File: config.mk
export PLATFORM = asap7
export DESIGN_NAME = hamming_dec_arb
export DESIGN_NICKNAME = d
export VERILOG_FILES = /design/src/rtl/hamming_dec_arb.sv
export SDC_FILE = /design/constraint.sdc
export NUM_CORES = 1
export LEC_CHECK = 0
export BUFFER_PORTS_ARGS = -buffer_cell BUFx3_ASAP7_75t_R
export CAP_MARGIN = 30
export CORE_ASPECT_RATIO = 1.25
export CORE_UTILIZATION = 45
export CORNER = TC
export CTS_CLUSTER_SIZE = 25
export DETAILED_ROUTE_END_ITERATION = 8
export PLACE_DENSITY_LB_ADDON = 0.08
export SLEW_MARGIN = 0
export SYNTH_ARGS = -nofsm -noshare
export SYNTH_HDL_FRONTEND = slang
export SYNTH_SLANG_ARGS = --single-unit
File: constraint.sdc
# times in ps, capacitances in fF
create_clock -name clk -period 260 [get_ports clk]
set_clock_uncertainty 15 [all_clocks]
set_input_delay 26 -clock clk [delete_from_list [all_inputs] [get_ports clk]]
set_output_delay 26 -clock clk [all_outputs]
set_load 3 [all_outputs]
File: src/rtl/hamming_dec_arb.sv
// Two-requester Hamming(7,4) decoder sharing one registered syndrome/correct stage.
// Round-robin grant, IDLE/CALC/RESP sequencing, saturating corrected/clean counters.
module hamming_dec_arb #(
    parameter bit CORRECT = 1'b1,
    parameter int CNT_W   = 8
) (
    input  logic             clk,
    input  logic             rst,
    input  logic             req0_valid,
    input  logic [6:0]       req0_data,
    output logic             req0_ready,
    input  logic             req1_valid,
    input  logic [6:0]       req1_data,
    output logic             req1_ready,
    output logic             rsp_valid,
    input  logic             rsp_ready,
    output logic             rsp_id,
    output logic [3:0]       rsp_data,
    output logic [2:0]       rsp_syn,
    output logic             rsp_err,
    input  logic             clr_cnt,
    output logic [CNT_W-1:0] corr_cnt,
    output logic [CNT_W-1:0] ok_cnt
);

    typedef enum logic [1:0] {IDLE = 2'd0, CALC = 2'd1, RESP = 2'd2} state_t;

    localparam logic [CNT_W-1:0] CNT_MAX = '1;

    state_t           state_q, state_d;
    logic             last_q, last_d;
    logic [6:0]       cw_q, cw_d;
    logic             id_q, id_d;
    logic             rsp_id_q, rsp_id_d;
    logic [3:0]       rsp_data_q, rsp_data_d;
    logic [2:0]       rsp_syn_q, rsp_syn_d;
    logic             rsp_err_q, rsp_err_d;
    logic [CNT_W-1:0] corr_q, corr_d;
    logic [CNT_W-1:0] ok_q, ok_d;

    logic       gnt_valid;
    logic       gnt_id;
    logic       hs;
    logic [2:0] syn;
    logic [3:0] flip_mask;
    logic [3:0] data_fix;

    // Round-robin: with both valid, the requester that did not own the last response wins.
    always_comb begin
        gnt_valid = 1'b0;
        gnt_id    = 1'b0;
        if (state_q == IDLE) begin
            if (req0_valid && req1_valid) begin
                gnt_valid = 1'b1;
                gnt_id    = ~last_q;
            end else if (req0_valid) begin
                gnt_valid = 1'b1;
                gnt_id    = 1'b0;
            end else if (req1_valid) begin
                gnt_valid = 1'b1;
                gnt_id    = 1'b1;
            end
        end
    end

    assign hs = (state_q == RESP) && rsp_ready;

    always_comb begin
        syn[0] = cw_q[4] ^ cw_q[3] ^ cw_q[2] ^ cw_q[0];
        syn[1] = cw_q[5] ^ cw_q[3] ^ cw_q[1] ^ cw_q[0];
        syn[2] = cw_q[6] ^ cw_q[2] ^ cw_q[1] ^ cw_q[0];
        // Parity-bit syndromes (001/010/100) leave the nibble untouched.
        case (syn)
            3'b011:  flip_mask = 4'b1000;
            3'b101:  flip_mask = 4'b0100;
            3'b110:  flip_mask = 4'b0010;
            3'b111:  flip_mask = 4'b0001;
            default: flip_mask = 4'b0000;
        endcase
        data_fix = CORRECT ? (cw_q[3:0] ^ flip_mask) : cw_q[3:0];
    end

    always_ff @(posedge clk or posedge rst) begin
        if (rst) begin
            state_q    <= IDLE;
            last_q     <= 1'b1;
            cw_q       <= '0;
            id_q       <= 1'b0;
            rsp_id_q   <= 1'b0;
            rsp_data_q <= '0;
            rsp_syn_q  <= '0;
            rsp_err_q  <= 1'b0;
            corr_q     <= '0;
            ok_q       <= '0;
        end else begin
            state_q    <= state_d;
            last_q     <= last_d;
            cw_q       <= cw_d;
            id_q       <= id_d;
            rsp_id_q   <= rsp_id_d;
            rsp_data_q <= rsp_data_d;
            rsp_syn_q  <= rsp_syn_d;
            rsp_err_q  <= rsp_err_d;
            corr_q     <= corr_d;
            ok_q       <= ok_d;
        end
    end

    always_comb begin
        state_d = state_q;
        case (state_q)
            IDLE:    if (gnt_valid) state_d = CALC;
            CALC:    state_d = RESP;
            RESP:    if (rsp_ready) state_d = IDLE;
            default: state_d = IDLE;
        endcase
    end

    always_comb begin
        cw_d       = cw_q;
        id_d       = id_q;
        rsp_id_d   = rsp_id_q;
        rsp_data_d = rsp_data_q;
        rsp_syn_d  = rsp_syn_q;
        rsp_err_d  = rsp_err_q;
        last_d     = last_q;
        corr_d     = corr_q;
        ok_d       = ok_q;
        if (gnt_valid) begin
            cw_d = gnt_id ? req1_data : req0_data;
            id_d = gnt_id;
        end
        if (state_q == CALC) begin
            rsp_id_d   = id_q;
            rsp_data_d = data_fix;
            rsp_syn_d  = syn;
            rsp_err_d  = (syn != 3'b000);
        end
        if (hs) begin
            last_d = rsp_id_q;
        end
        // Clear takes priority over a same-cycle increment.
        if (clr_cnt) begin
            corr_d = '0;
            ok_d   = '0;
        end else if (hs) begin
            if (rsp_err_q) begin
                if (corr_q != CNT_MAX) corr_d = corr_q + CNT_W'(1);
            end else begin
                if (ok_q != CNT_MAX) ok_d = ok_q + CNT_W'(1);
            end
        end
    end

    always_comb begin
        req0_ready = gnt_valid && !gnt_id && !rst;
        req1_ready = gnt_valid && gnt_id && !rst;
        rsp_valid  = (state_q == RESP);
        rsp_id     = rsp_id_q;
        rsp_data   = rsp_data_q;
        rsp_syn    = rsp_syn_q;
        rsp_err    = rsp_err_q;
        corr_cnt   = corr_q;
        ok_cnt     = ok_q;
    end

endmodule

== Yosys cells after proc, flatten, opt, wreduce, memory -nomap -nowiden ==
Index checks and enable logic that the tools add are counted.
Operators by class
  $add $sub $neg: 2
  equal/unequal tests: 11
  muxes and demuxes: 20
  bitwise operators: 11
  reduce and logical (&&, ||, !) cells: 17
Operators by type and width (count)
  $mux W8: 8
  $add A8 B1 Y8 const B: 2
  $ne A8 B8 Y1 const B: 2
  $pmux W4 S4: 1
  $eq A3 B3 Y1 const B: 3
  $xor A1 B1 Y1: 9
  $reduce_bool A2 Y1: 4
  $mux W1: 7
  $mux W7: 1
  $logic_and A1 B1 Y1: 6
  $pmux W2 S3: 1
  $reduce_and A3 Y1: 2
  $mux W2: 2
  $ne A2 B2 Y1 const B: 2
  $xor A4 B4 Y4: 1
  $eq A3 B2 Y1 const B: 1
  $reduce_bool A3 Y1: 1
  $eq A2 B1 Y1 const B: 1
  $eq A2 B2 Y1 const B: 1
  $logic_not A1 Y1: 2
  $logic_not A2 Y1: 1
  $ne A2 B1 Y1 const B: 1
  $reduce_and A2 Y1: 1
  $not A1 Y1: 1
Word-level totals
  register bits: 36
  input bits: 20
  logic and storage cells: 71

== Longest topological paths before layout ==
Gate-level depths: netlist (run 1).
  word-level depth: 7
  mapped depth: 7
  depth with buffers taken out: 6

== Worst setup path before layout (run 1) ==
No wires, ideal clock.
  path kind: reg-to-reg
  start: register ok_q[3] (netlist: ok_cnt[3])
  end: register ok_q[7] (netlist: ok_cnt[7])
  setup time: 24.7 ps
  data arrival time: 243.1 ps
  data required time: 220.3 ps
  path slack: -22.8 ps
  cell stages (with the launch flop): 5
  clock period less this slack: 282.8 ps
  cells stage by stage: DFFASRHQNx1 -> OR5x1 -> OR5x1 -> OR3x1 -> AOI21x1
On the way
  cells in the longest elaborated chain, start to end: 5
  elaborated cells between the ends (all ways): 8
  those cells by class: 1 x add/sub; 1 x eq/ne; 4 x mux; 2 x reduce/logical
Ends and longest elaborated chain
  start: declaration: line 39  | logic [CNT_W-1:0] ok_q, ok_d;
  start signal: assignment: line 105  | ok_q <= ok_d;
  $add A8 B1 Y8: line 150  | if (ok_q != CNT_MAX) ok_d = ok_q + CNT_W'(1);
  $mux W8: line 150
  $mux W8: line 147  | if (rsp_err_q) begin
  $mux W8: line 146  | end else if (hs) begin
  $mux W8: line 143  | if (clr_cnt) begin
Parallel ways exist; a longest one is shown, timed or not. The select of a mux whose other input is x is not followed.
A chain may end at the register's enable or synchronous reset.

== Final worst setup path (run 1) ==
  start: register state_q[0]
  end: output port req1_ready
On the way
  cells in the longest elaborated chain, start to end: 4
  elaborated cells between the ends (all ways): 5
  those cells by class: 2 x mux; 3 x reduce/logical
Ends and longest elaborated chain
  start: declaration: line 30  | state_t state_q, state_d;
  start signal: assignment: line 96  | state_q <= state_d;
  $logic_not A2 Y1 (*): line 52  | if (state_q == IDLE) begin
  $mux W1: line 52
  $logic_and A1 B1 Y1 (*) (2 in series): line 157  | req1_ready = gnt_valid && gnt_id && !rst;
  end: declaration: line 14  | output logic req1_ready,
Every way passes the cells marked *; elsewhere a longest branch is shown, timed or not.

==> results of run 1 <==
-- through the flow --
stage	util [%]	setup TNS (ps)	worst slack (ps)	hold WS (ps)	instance area [µm²]
after floorplan	-	-89.7	-16.6	31.0	34.7
final	67.0	-181	-34.9	4.29	46.5
after CTS	66.3	-140	-41.3	1.83	46.0
after global routing	67.0	-302	-44.9	3.69	46.5
after detailed placement	61.3	-25.4	-10.4	30.9	42.6
after global placement	61.3	-5.50	-4.65	30.4	42.6
-- power by group through the flow --
stage / combinational [µW] / sequential (µW) / clock (µW)
2_1_floorplan: 500 / 245 / 0
3_3_place_gp: 626 / 246 / 0
3_5_place_dp: 629 / 246 / 0
4_1_cts: 680 / 241 / 98.6
5_1_grt: 723 / 244 / 102
6_report: 690 / 240 / 96.6
-- per-layer routing --
layer  vias up  wire, µm  GRT usage (%)
M1        1019         -              -
M5           0        27           2.63
M7           -         0              0
M4          29        65           2.85
M2        1387       234           16.4
M6           0         0              0
M3         150       336           15.5
-- how the worst min path moves through the flow --
stage,start,end,cells past startpoint
3_5_place_dp,clr_cnt,ok_cnt[7],2
5_1_grt,req1_data[1],cw_q[1],4
4_1_cts,req1_valid,id_q,4
3_3_place_gp,clr_cnt,ok_cnt[7],2
6_report,req1_valid,id_q,4
2_1_floorplan,clr_cnt,corr_cnt[7],2
-- Yosys cell counts, types with 2 or more instances --
library cell	number	share of area [%]
AND2x2	20	5.4
AND3x1	9	2.4
AND5x1	3	1.1
AO21x1	9	2.4
AO31x2	7	5.0
AOI21x1	3	1.1
BUFx2	6	1.3
DFFASRHQNx1	36	42
INVx1	38	5.1
INVx2	2	0.36
NAND2x1	13	3.5
NOR2x1	2	0.54
OA211x2	5	1.8
OA21x2	9	2.8
OA31x2	7	4.7
OAI21x1	5	1.8
OR2x2	5	1.3
OR3x1	8	2.1
OR4x1	10	3.1
OR5x1	7	2.5
XNOR2x2	9	4.4
XOR2x2	3	1.5
-- cell families after synthesis --
kind of cell	count (synthesis)	synth area share, %
xor gates and xnor gates	12	5.90
DFF	36	41.8
and+or+nand+nor	81	23.5
other	1	0.134
buffers and inverters	47	7.06
AOI/OAI and AO/OA	49	21.6
-- final cells by class --
| class | count | area share [%] |
|---|---|---|
| inverter | 40 | 3.95 |
| tie | 36 | 3.39 |
| tap | 68 | 4.26 |
| clock inverter | 1 | 0.157 |
| sequential | 36 | 29.4 |
| clock buffer | 7 | 1.38 |
| timing repair buffer | 107 | 20.4 |
| multi-input combinational | 142 | 37.1 |
-- state kept, by name, indices dropped and copies added (netlist names) --
| register | flops |
|---|---|
| corr_cnt | 8 |
| ok_cnt | 8 |
| cw_q | 7 |
| rsp_data | 4 |
| rsp_syn | 3 |
| state_q | 2 |
| id_q | 1 |
| last_q | 1 |
| rsp_err | 1 |
| rsp_id | 1 |
-- worst reg2reg max path, stage by stage (launching register included) --
cell	delay, ps
DFFASRHQNx1	68
NAND2x1	16
AO21x2	31
INVx2	10
OA211x2	30
BUFx3	20
BUFx6f	16
BUFx6f	18
AND2x4	19
OA31x2	24
-- timing repair --
item,4_1_cts,5_1_grt
gates resized for setup,12,3
pin swaps,12,15
endpoints found under the setup margin,12,22
gates cloned,0,0
hold buffers,20,0
setup buffers,10,6
hold endpoints to repair,50,0
==> results.cfg, run 1 <==
[status]
status = finished with violations
violations = negative setup slack

[worst_setup_path]
rr_startpoint = state_q[1]
criticalPathCategory = reg2out
cp_cell_sequence = NAND2x1 -> AO21x2 -> INVx2 -> OA211x2 -> AND2x4 -> BUFx6f
slowest_delay_ps = 69
cp.depth = 6
r2r_cells = 9
crit_arrival_ps = 254
crit_start = state_q[0]
start_kind = register
cp-endpoint = req1_ready
crit_path_top_delay_cell = DFFASRHQNx1
r2r-end = cw_q[2]
worstSetupEndpointType = output pin
crit_required_ps = 219
cp_max_fo = 2
r2r_slack_ps = -23
path_buf_inv = 2
crit_family = flip-flops

[cts]
cts.sinks = 36
clock_path_buffers = 2
clock_latency_ps = 53
cts.reportedPaths.clkPinSlew_ps = 35
root_buffer = BUFx2
cts_tree = done
htreeDepth = 2
cts_made_buffers = 5

[yosys]
synthFlopType = DFFASRHQNx1
yosys_warnings = 1
ys_seq_area_share_pct = 41.8
synth.distinct_cells = 32
synth-async-reset-ratio_pct = 100
synthCells = 226
synth_area_um2 = 32.6
ys_ff_latch = 36
syn_avg_cell_area_um2 = 0.144

[layout]
multiInputGateArea_um2 = 17.3
drive_gt1_share_pct = 51.2
final_common_cell = BUFx3
instances_no_fill = 437
nets = 388
final-seq-area_um2 = 13.6
insertedDiodeCount = 0
nFillCells = 392
synthToLayoutAreaGrowth_pct = 42.6
final_cell_mix = BUFx3, INVx1, DFFASRHQNx1, TIEHIx1, BUFx2

[global_route]
grt_usage_pct = 7.64
grt_pass1_wl_mm = 1.09
grt_pass1_vias = 2498
gr-total-overflow = 0
grt_max_degree = 37

[power_and_ir_drop]
peakVddDrop_v = 0.00947
internal_power_uw = 615
pwr-share-clk_pct = 9.4
power_density_nw_per_um2 = 22100
leakage_uw = 0.0388
p_seq_share_pct = 23.4
total_power_uw = 1030
power.net_switching_uw = 411
combinationalPowerShare_pct = 67.2
switching_share_pct = 40.1

[hold_path]
hold_path.class = in2reg

[sta]
min_period_ps = 295
worst_slew_pin_slew_ps = 115
worst_slack_ps = -34.9
fin_crit_sh_pct = 113
slew_headroom_pct = 64.0
setup_viol = 11
rsz0062_at_grt = true
fmax_mhz = 3390
hold_viol_final = 0
slew_viol_final = 0

[detailed_routing]
vias_per_cell = 5.92
drc = 0
drt_wl_total_um = 663
initialDrtViolationCount = 38
drt-pass1-iter-count = 3
drtAntennaViolNets = 0
vias = 2585
wl_per_cell_um = 1.52

[job]
maxCapViolations = 0

[place]
place_hpwl_um = 487
io_buffers = 47
dpl.cell_count = 395
gp_congestion = 0.549

[floorplanning]
dieArea_um2 = 111
coreArea_um2 = 69.4
die_w_um = 9.61
start_util_pct = 47.0
rows = 34
io_pins = 48
die_y_um = 11.5
Power figures use the tool's default switching activity.
==> inputs of run 2 (changes only) <==
ABC_AREA = 1   (was not set)
SKIP_CTS_REPAIR_TIMING = 1   (was not set)
==> run 2 against run 1 <==
  * The run still ends with negative setup slack unresolved
  * Flip-flop and latch count is the same
  * Clock power fell by 4.3%
  * Count of clock-buffer cells in the layout is 1 higher
  * Non-clock buffer count rose by 6
  * Die area up 1.6%
  * Critical path depth is the same
  * Synthesized cell count rose by 3.5%
  * Sequential power increased by 2%
  * Hold slack got worse by 1.9 ps
  * Register-to-register slack better by 8 ps
  * Combinational power increased by 4.3%
  * Critical path type unchanged
  * Critical endpoint unchanged
  * Largest cell class unchanged
==> results.cfg, run 2 <==
[floorplanning]
dieArea_um2 = 112
die_y_um = 11.6
rows = 35
die_w_um = 9.69
coreArea_um2 = 72.0
start_util_pct = 46.2
io_pins = 48

[yosys]
ys_ff_latch = 36
synth_area_um2 = 33.3
synthCells = 234
synth_top_area_share_pct = 41.0
synth-async-reset-ratio_pct = 100
synthMostInstantiatedCell = INVx1
ys_seq_area_share_pct = 41.0
syn_avg_cell_area_um2 = 0.142
synthFlopType = DFFASRHQNx1
synthTopCellsByCount = INVx1, DFFASRHQNx1, NOR2x1, AO21x1, OAI21x1
ys_top_cells_by_area = DFFASRHQNx1, NOR2x1, INVx1
yosysTopAreaCell = DFFASRHQNx1
synth.distinct_cells = 26
yosys_warnings = 1

[place]
place_hpwl_um = 439
gp_congestion = 0.548
dpl.cell_count = 401
place_ws_ps = 2.80
io_buffers = 47
post_dp_cell_area_um2 = 42.4

[status]
status = finished with violations
violations = negative setup slack

[global_route]
gr-total-overflow = 0
grt_pass1_wl_um = 930
grt_usage_pct = 6.42
use_m4_pct = 3.16
grt_busiest_layer = M3
grt_pass1_vias = 2184
m3_usage_pct = 13.7
grt_max_degree = 37
grtUsagem2_pct = 12.3

[power_and_ir_drop]
power_density_nw_per_um2 = 22400
switching_share_pct = 44.3
total_power_uw = 1060
peakVddDrop_v = 0.00616
combinationalPowerShare_pct = 68.1
power.net_switching_uw = 468
pwr-share-clk_pct = 8.7
leakage_uw = 0.0377
p_seq_share_pct = 23.1
internal_power_uw = 589

[cts]
cts_tree = done
clock_path_buffers = 2
cts.sinks = 36
cts.reportedPaths.clkPinSlew_ps = 33
htreeDepth = 2
cts_made_buffers = 5
root_buffer = BUFx2
clock_latency_ps = 52

[detailed_routing]
drt_wl_total_um = 586
wl_per_cell_um = 1.29
drt-pass1-iter-count = 2
drc = 0
vias = 2411
drtAntennaViolNets = 0
vias_per_cell = 5.30
initialDrtViolationCount = 22
wl_m4_um = 48
wl_m2_um = 196
wl_m3_um = 319

[sta]
hold_viol_final = 0
fin_crit_sh_pct = 106
setup_viol = 10
finalSetupTns_ps = -79.5
rsz0062_at_grt = true
min_period_ps = 275
slew_headroom_pct = 65.1
fmax_mhz = 3640
worst_slew_pin_slew_ps = 112
slew_viol_final = 0
worst_slack_ps = -15.1

[layout]
synthToLayoutAreaGrowth_pct = 41.9
nets = 404
insertedDiodeCount = 0
drive_gt1_share_pct = 47.0
finalInstanceArea_um2 = 47.2
instances_no_fill = 455
final_common_cell = BUFx3
final_cell_mix = BUFx3, INVx1, BUFx2, DFFASRHQNx1, TIEHIx1

[worst_setup_path]
crit_required_ps = 219
start_kind = register
worstSetupEndpointType = output pin
criticalPathCategory = reg2out
crit_arrival_ps = 234
cp_max_fo = 3

[job]
maxCapViolations = 0

[hold_path]
hold_path.class = in2reg
-- run 2: cell count changes after synthesis, sizes merged, moves of 10 or more --
| cell | before | now |
|---|---|---|
| NOR2 | 2 | 31 |
| AND2 | 20 | 5 |
| NAND2 | 13 | 23 |
| OR4 | 10 | 0 |
| XOR2 | 3 | 13 |
-- run 2: cell families (layout without fill, tap and decap cells) --
| logic type | Yosys count | in the layout | synth area share (%) |
|---|---|---|---|
| AND/OR/NAND/NOR | 73 | 73 | 24.6 |
| AO/OA/AOI/OAI | 55 | 55 | 18.0 |
| buffers and inverters | 53 | 169 | 8.37 |
| flip-flops | 36 | 36 | 41.0 |
| XOR/XNOR | 16 | 16 | 7.89 |
| other | 1 | 36 | 0.132 |
-- run 2: final timing paths --
check                           slack [ps]    startpoint  depth (start not counted)          to
worst max register to register         -15    state_q[0]                          9   ok_cnt[0]
max in group asynchronous              160           rst                          4      last_q
min in group asynchronous               12           rst                          4        id_q
worst min-delay path                     2  req0_data[1]                          5     cw_q[1]
worst max-delay path                   -15    state_q[0]                          6  req1_ready
worst min register to register          42          id_q                          1        id_q
-- run 2: layout make-up --
| type | instances | area [µm²] |
|---|---|---|
| Sequential cell | 36 | 13.6 |
| Fill cell | 412 | 24.8 |
| Tap cell | 70 | 2.04 |
| Multi-Input combinational cell | 144 | 17.0 |
| Clock buffer | 8 | 0.685 |
| Inverter | 48 | 2.27 |
| Timing Repair Buffer | 113 | 9.93 |
| Tie cell | 36 | 1.57 |
-- run 2: power by group through the flow --
stage	clock network, µW	registers, µW	logic (µW)
final	92.4	244	720
after global placement	0	252	641
after floorplan	0	255	506
after CTS	94.1	248	645
after detailed placement	0	253	644
after global routing	97.7	248	753
-- run 2: critical path, cell delays in order (launching register included) --
cell,delay [ps]
DFFASRHQNx1,74
INVx4,12
BUFx6f,18
OR3x1,29
BUFx6f,21
NOR2x2,9
BUFx6f,17
-- run 2: through the flow --
step	utilization (%)	hold WS, ps
2_1_floorplan	-	17.5
3_3_place_gp	58.9	33.9
3_5_place_dp	58.9	34.2
4_1_cts	59.8	-29.7
5_1_grt	65.6	0.173
6_report	65.6	2.43
-- run 2: per-layer routing --
metal,part of all wire (%),up-vias
M7,0,-
M6,0,0
M5,3.8,0
M4,8.2,22
M3,54,89
M2,33,1323
M1,-,977
==> inputs of run 3 (changes only) <==
--- a/config.mk
+++ b/config.mk
@@ -14,5 +14,5 @@
 export CTS_CLUSTER_SIZE = 25
 export DETAILED_ROUTE_END_ITERATION = 8
-export PLACE_DENSITY_LB_ADDON = 0.08
+export PLACE_DENSITY = 0.73
 export SKIP_CTS_REPAIR_TIMING = 1
 export SLEW_MARGIN = 0
--- a/constraint.sdc
+++ b/constraint.sdc
@@ -4,3 +4,3 @@
 set_input_delay 26 -clock clk [delete_from_list [all_inputs] [get_ports clk]]
 set_output_delay 26 -clock clk [all_outputs]
-set_load 3 [all_outputs]
+set_load 1 [all_outputs]
==> run 3 against run 2 <==
  * Hold slack improved by 0.33 ps
  * Fmax increased by 0.26%
  * Sequential share of layout area about the same
  * The run still ends with negative setup slack unresolved
  * Total power decreased by 1.6%
==> results.cfg, run 3 (synthesis gave the netlist of run 2 again) <==
[status]
status = finished with violations
violations = negative setup slack

[floorplanning]
die_y_um = 11.6
rows = 35
coreArea_um2 = 72.0
start_util_pct = 46.2
die_w_um = 9.69
io_pins = 48
dieArea_um2 = 112

[detailed_routing]
initialDrtViolationCount = 20
drt_wl_total_um = 588
wl_m3_um = 321
wl_m2_um = 187
wl_m4_um = 60
drtAntennaViolNets = 0
drc = 0
vias_per_cell = 5.37
vias = 2448
wl_per_cell_um = 1.29
drt-pass1-iter-count = 4

[layout]
drive_gt1_share_pct = 47.7
final_common_cell = BUFx3
nets = 405
final_cell_mix = BUFx3, INVx1, BUFx2
insertedDiodeCount = 0
synthToLayoutAreaGrowth_pct = 41.8
finalInstanceArea_um2 = 47.2
nFillCells = 395

[global_route]
grt_usage_pct = 6.35
grt_pass1_vias = 2176
gr-total-overflow = 0
grt_pass1_wl_um = 918
grt_max_degree = 37

[cts]
clock_latency_ps = 52
cts.sinks = 36
root_buffer = BUFx2
htreeDepth = 2
cts_made_buffers = 5
cts.reportedPaths.clkPinSlew_ps = 33
cts_tree = done
clock_path_buffers = 2

[worst_setup_path]
cp_max_fo = 3
criticalPathCategory = reg2out
crit_required_ps = 219
worstSetupEndpointType = output pin
start_kind = register
crit_arrival_ps = 233
r2r_cells = 7

[sta]
fin_crit_sh_pct = 106
slew_viol_final = 0
min_period_ps = 274
slew_headroom_pct = 65.3
holdWs_ps = 2.76
fmax_mhz = 3640
hold_viol_final = 0
rsz0062_at_grt = true
setup_viol = 15
finalSetupTns_ps = -98.6
worst_slew_pin_slew_ps = 111
worst_slack_ps = -14.4

[power_and_ir_drop]
peakVddDrop_v = 0.00609
leakage_uw = 0.0370
power_density_nw_per_um2 = 22000
total_power_uw = 1040

[place]
post_dp_cell_area_um2 = 42.2
io_buffers = 47
place_hpwl_um = 440
gp_congestion = 0.531

[hold_path]
hold_path.class = in2reg
whs_path_depth = 5

[job]
maxCapViolations = 0
run 3: changes by cell type in the layout (fill, tap and decap cells not counted):
cell     before  now
INVx3         0    1
NAND2x2      11   13
BUFx10        0    1
BUFx6f        8    4
BUFx3        76   74
BUFx2        36   40
BUFx8         1    0
BUFx4f        0    2
NAND2x1      12   10
run 3: critical path, stage by stage (launching register included):
cell and delay, ps:
DFFASRHQNx1 75, INVx4 11, BUFx3 20, OR3x1 30
BUFx6f 20, NOR2x2 8, BUFx3 16
run 3: per-stage QoR:
| step | utilization (%) | setup WS (ps) | std cells |
|---|---|---|---|
| final | 65.6 | -14.4 | 456 |
| after global routing | 65.6 | -22.9 | 456 |
| after CTS | 59.7 | -34.6 | 408 |
| after detailed placement | 58.7 | -1.30 | 400 |
| after global placement | 58.7 | 1.48 | 400 |
| after floorplan | - | -6.41 | 269 |
run 3: worst paths after layout:
| path | startpoint | end | slack, ps |
|---|---|---|---|
| min in group asynchronous | rst | id_q | 11 |
| setup reg to reg | state_q[0] | cw_q[4] | -9 |
| hold / removal | req0_data[5] | cw_q[5] | 3 |
| hold reg to reg | id_q | id_q | 41 |
| setup / recovery | state_q[0] | req1_ready | -14 |
| max in group asynchronous | rst | last_q | 155 |
run 3: area by class of cell:
| class | instances | area, µm² | area share, % |
|---|---|---|---|
| Sequential cell | 36 | 13.6 | 28.9 |
| Tie cell | 36 | 1.57 | 3.34 |
| Multi-Input combinational cell | 144 | 17.1 | 36.4 |
| Inverter | 48 | 2.27 | 4.82 |
| Tap cell | 70 | 2.04 | 4.33 |
| Clock inverter | 1 | 0.0729 | 0.155 |
| Clock buffer | 7 | 0.642 | 1.36 |
| Timing Repair Buffer | 114 | 9.77 | 20.7 |
run 3: per-layer routing:
metal / up-vias / GRT usage (%) / part of all wire, %
M7: - / 0 / 0
M6: 0 / 0 / 0
M5: 0 / 1.82 / 3.1
M4: 23 / 2.90 / 10
M3: 126 / 14.0 / 55
M2: 1320 / 12.1 / 32
M1: 979 / - / -
run 3: report_power, final:
group	switching, µW	leakage [µW]	total (µW)	internal [µW]
Sequential	40.9	0.00581	246	205
Clock	54.9	0.000793	95.9	41.0
Combinational	355	0.0304	698	343
Total	450	0.0370	1040	589
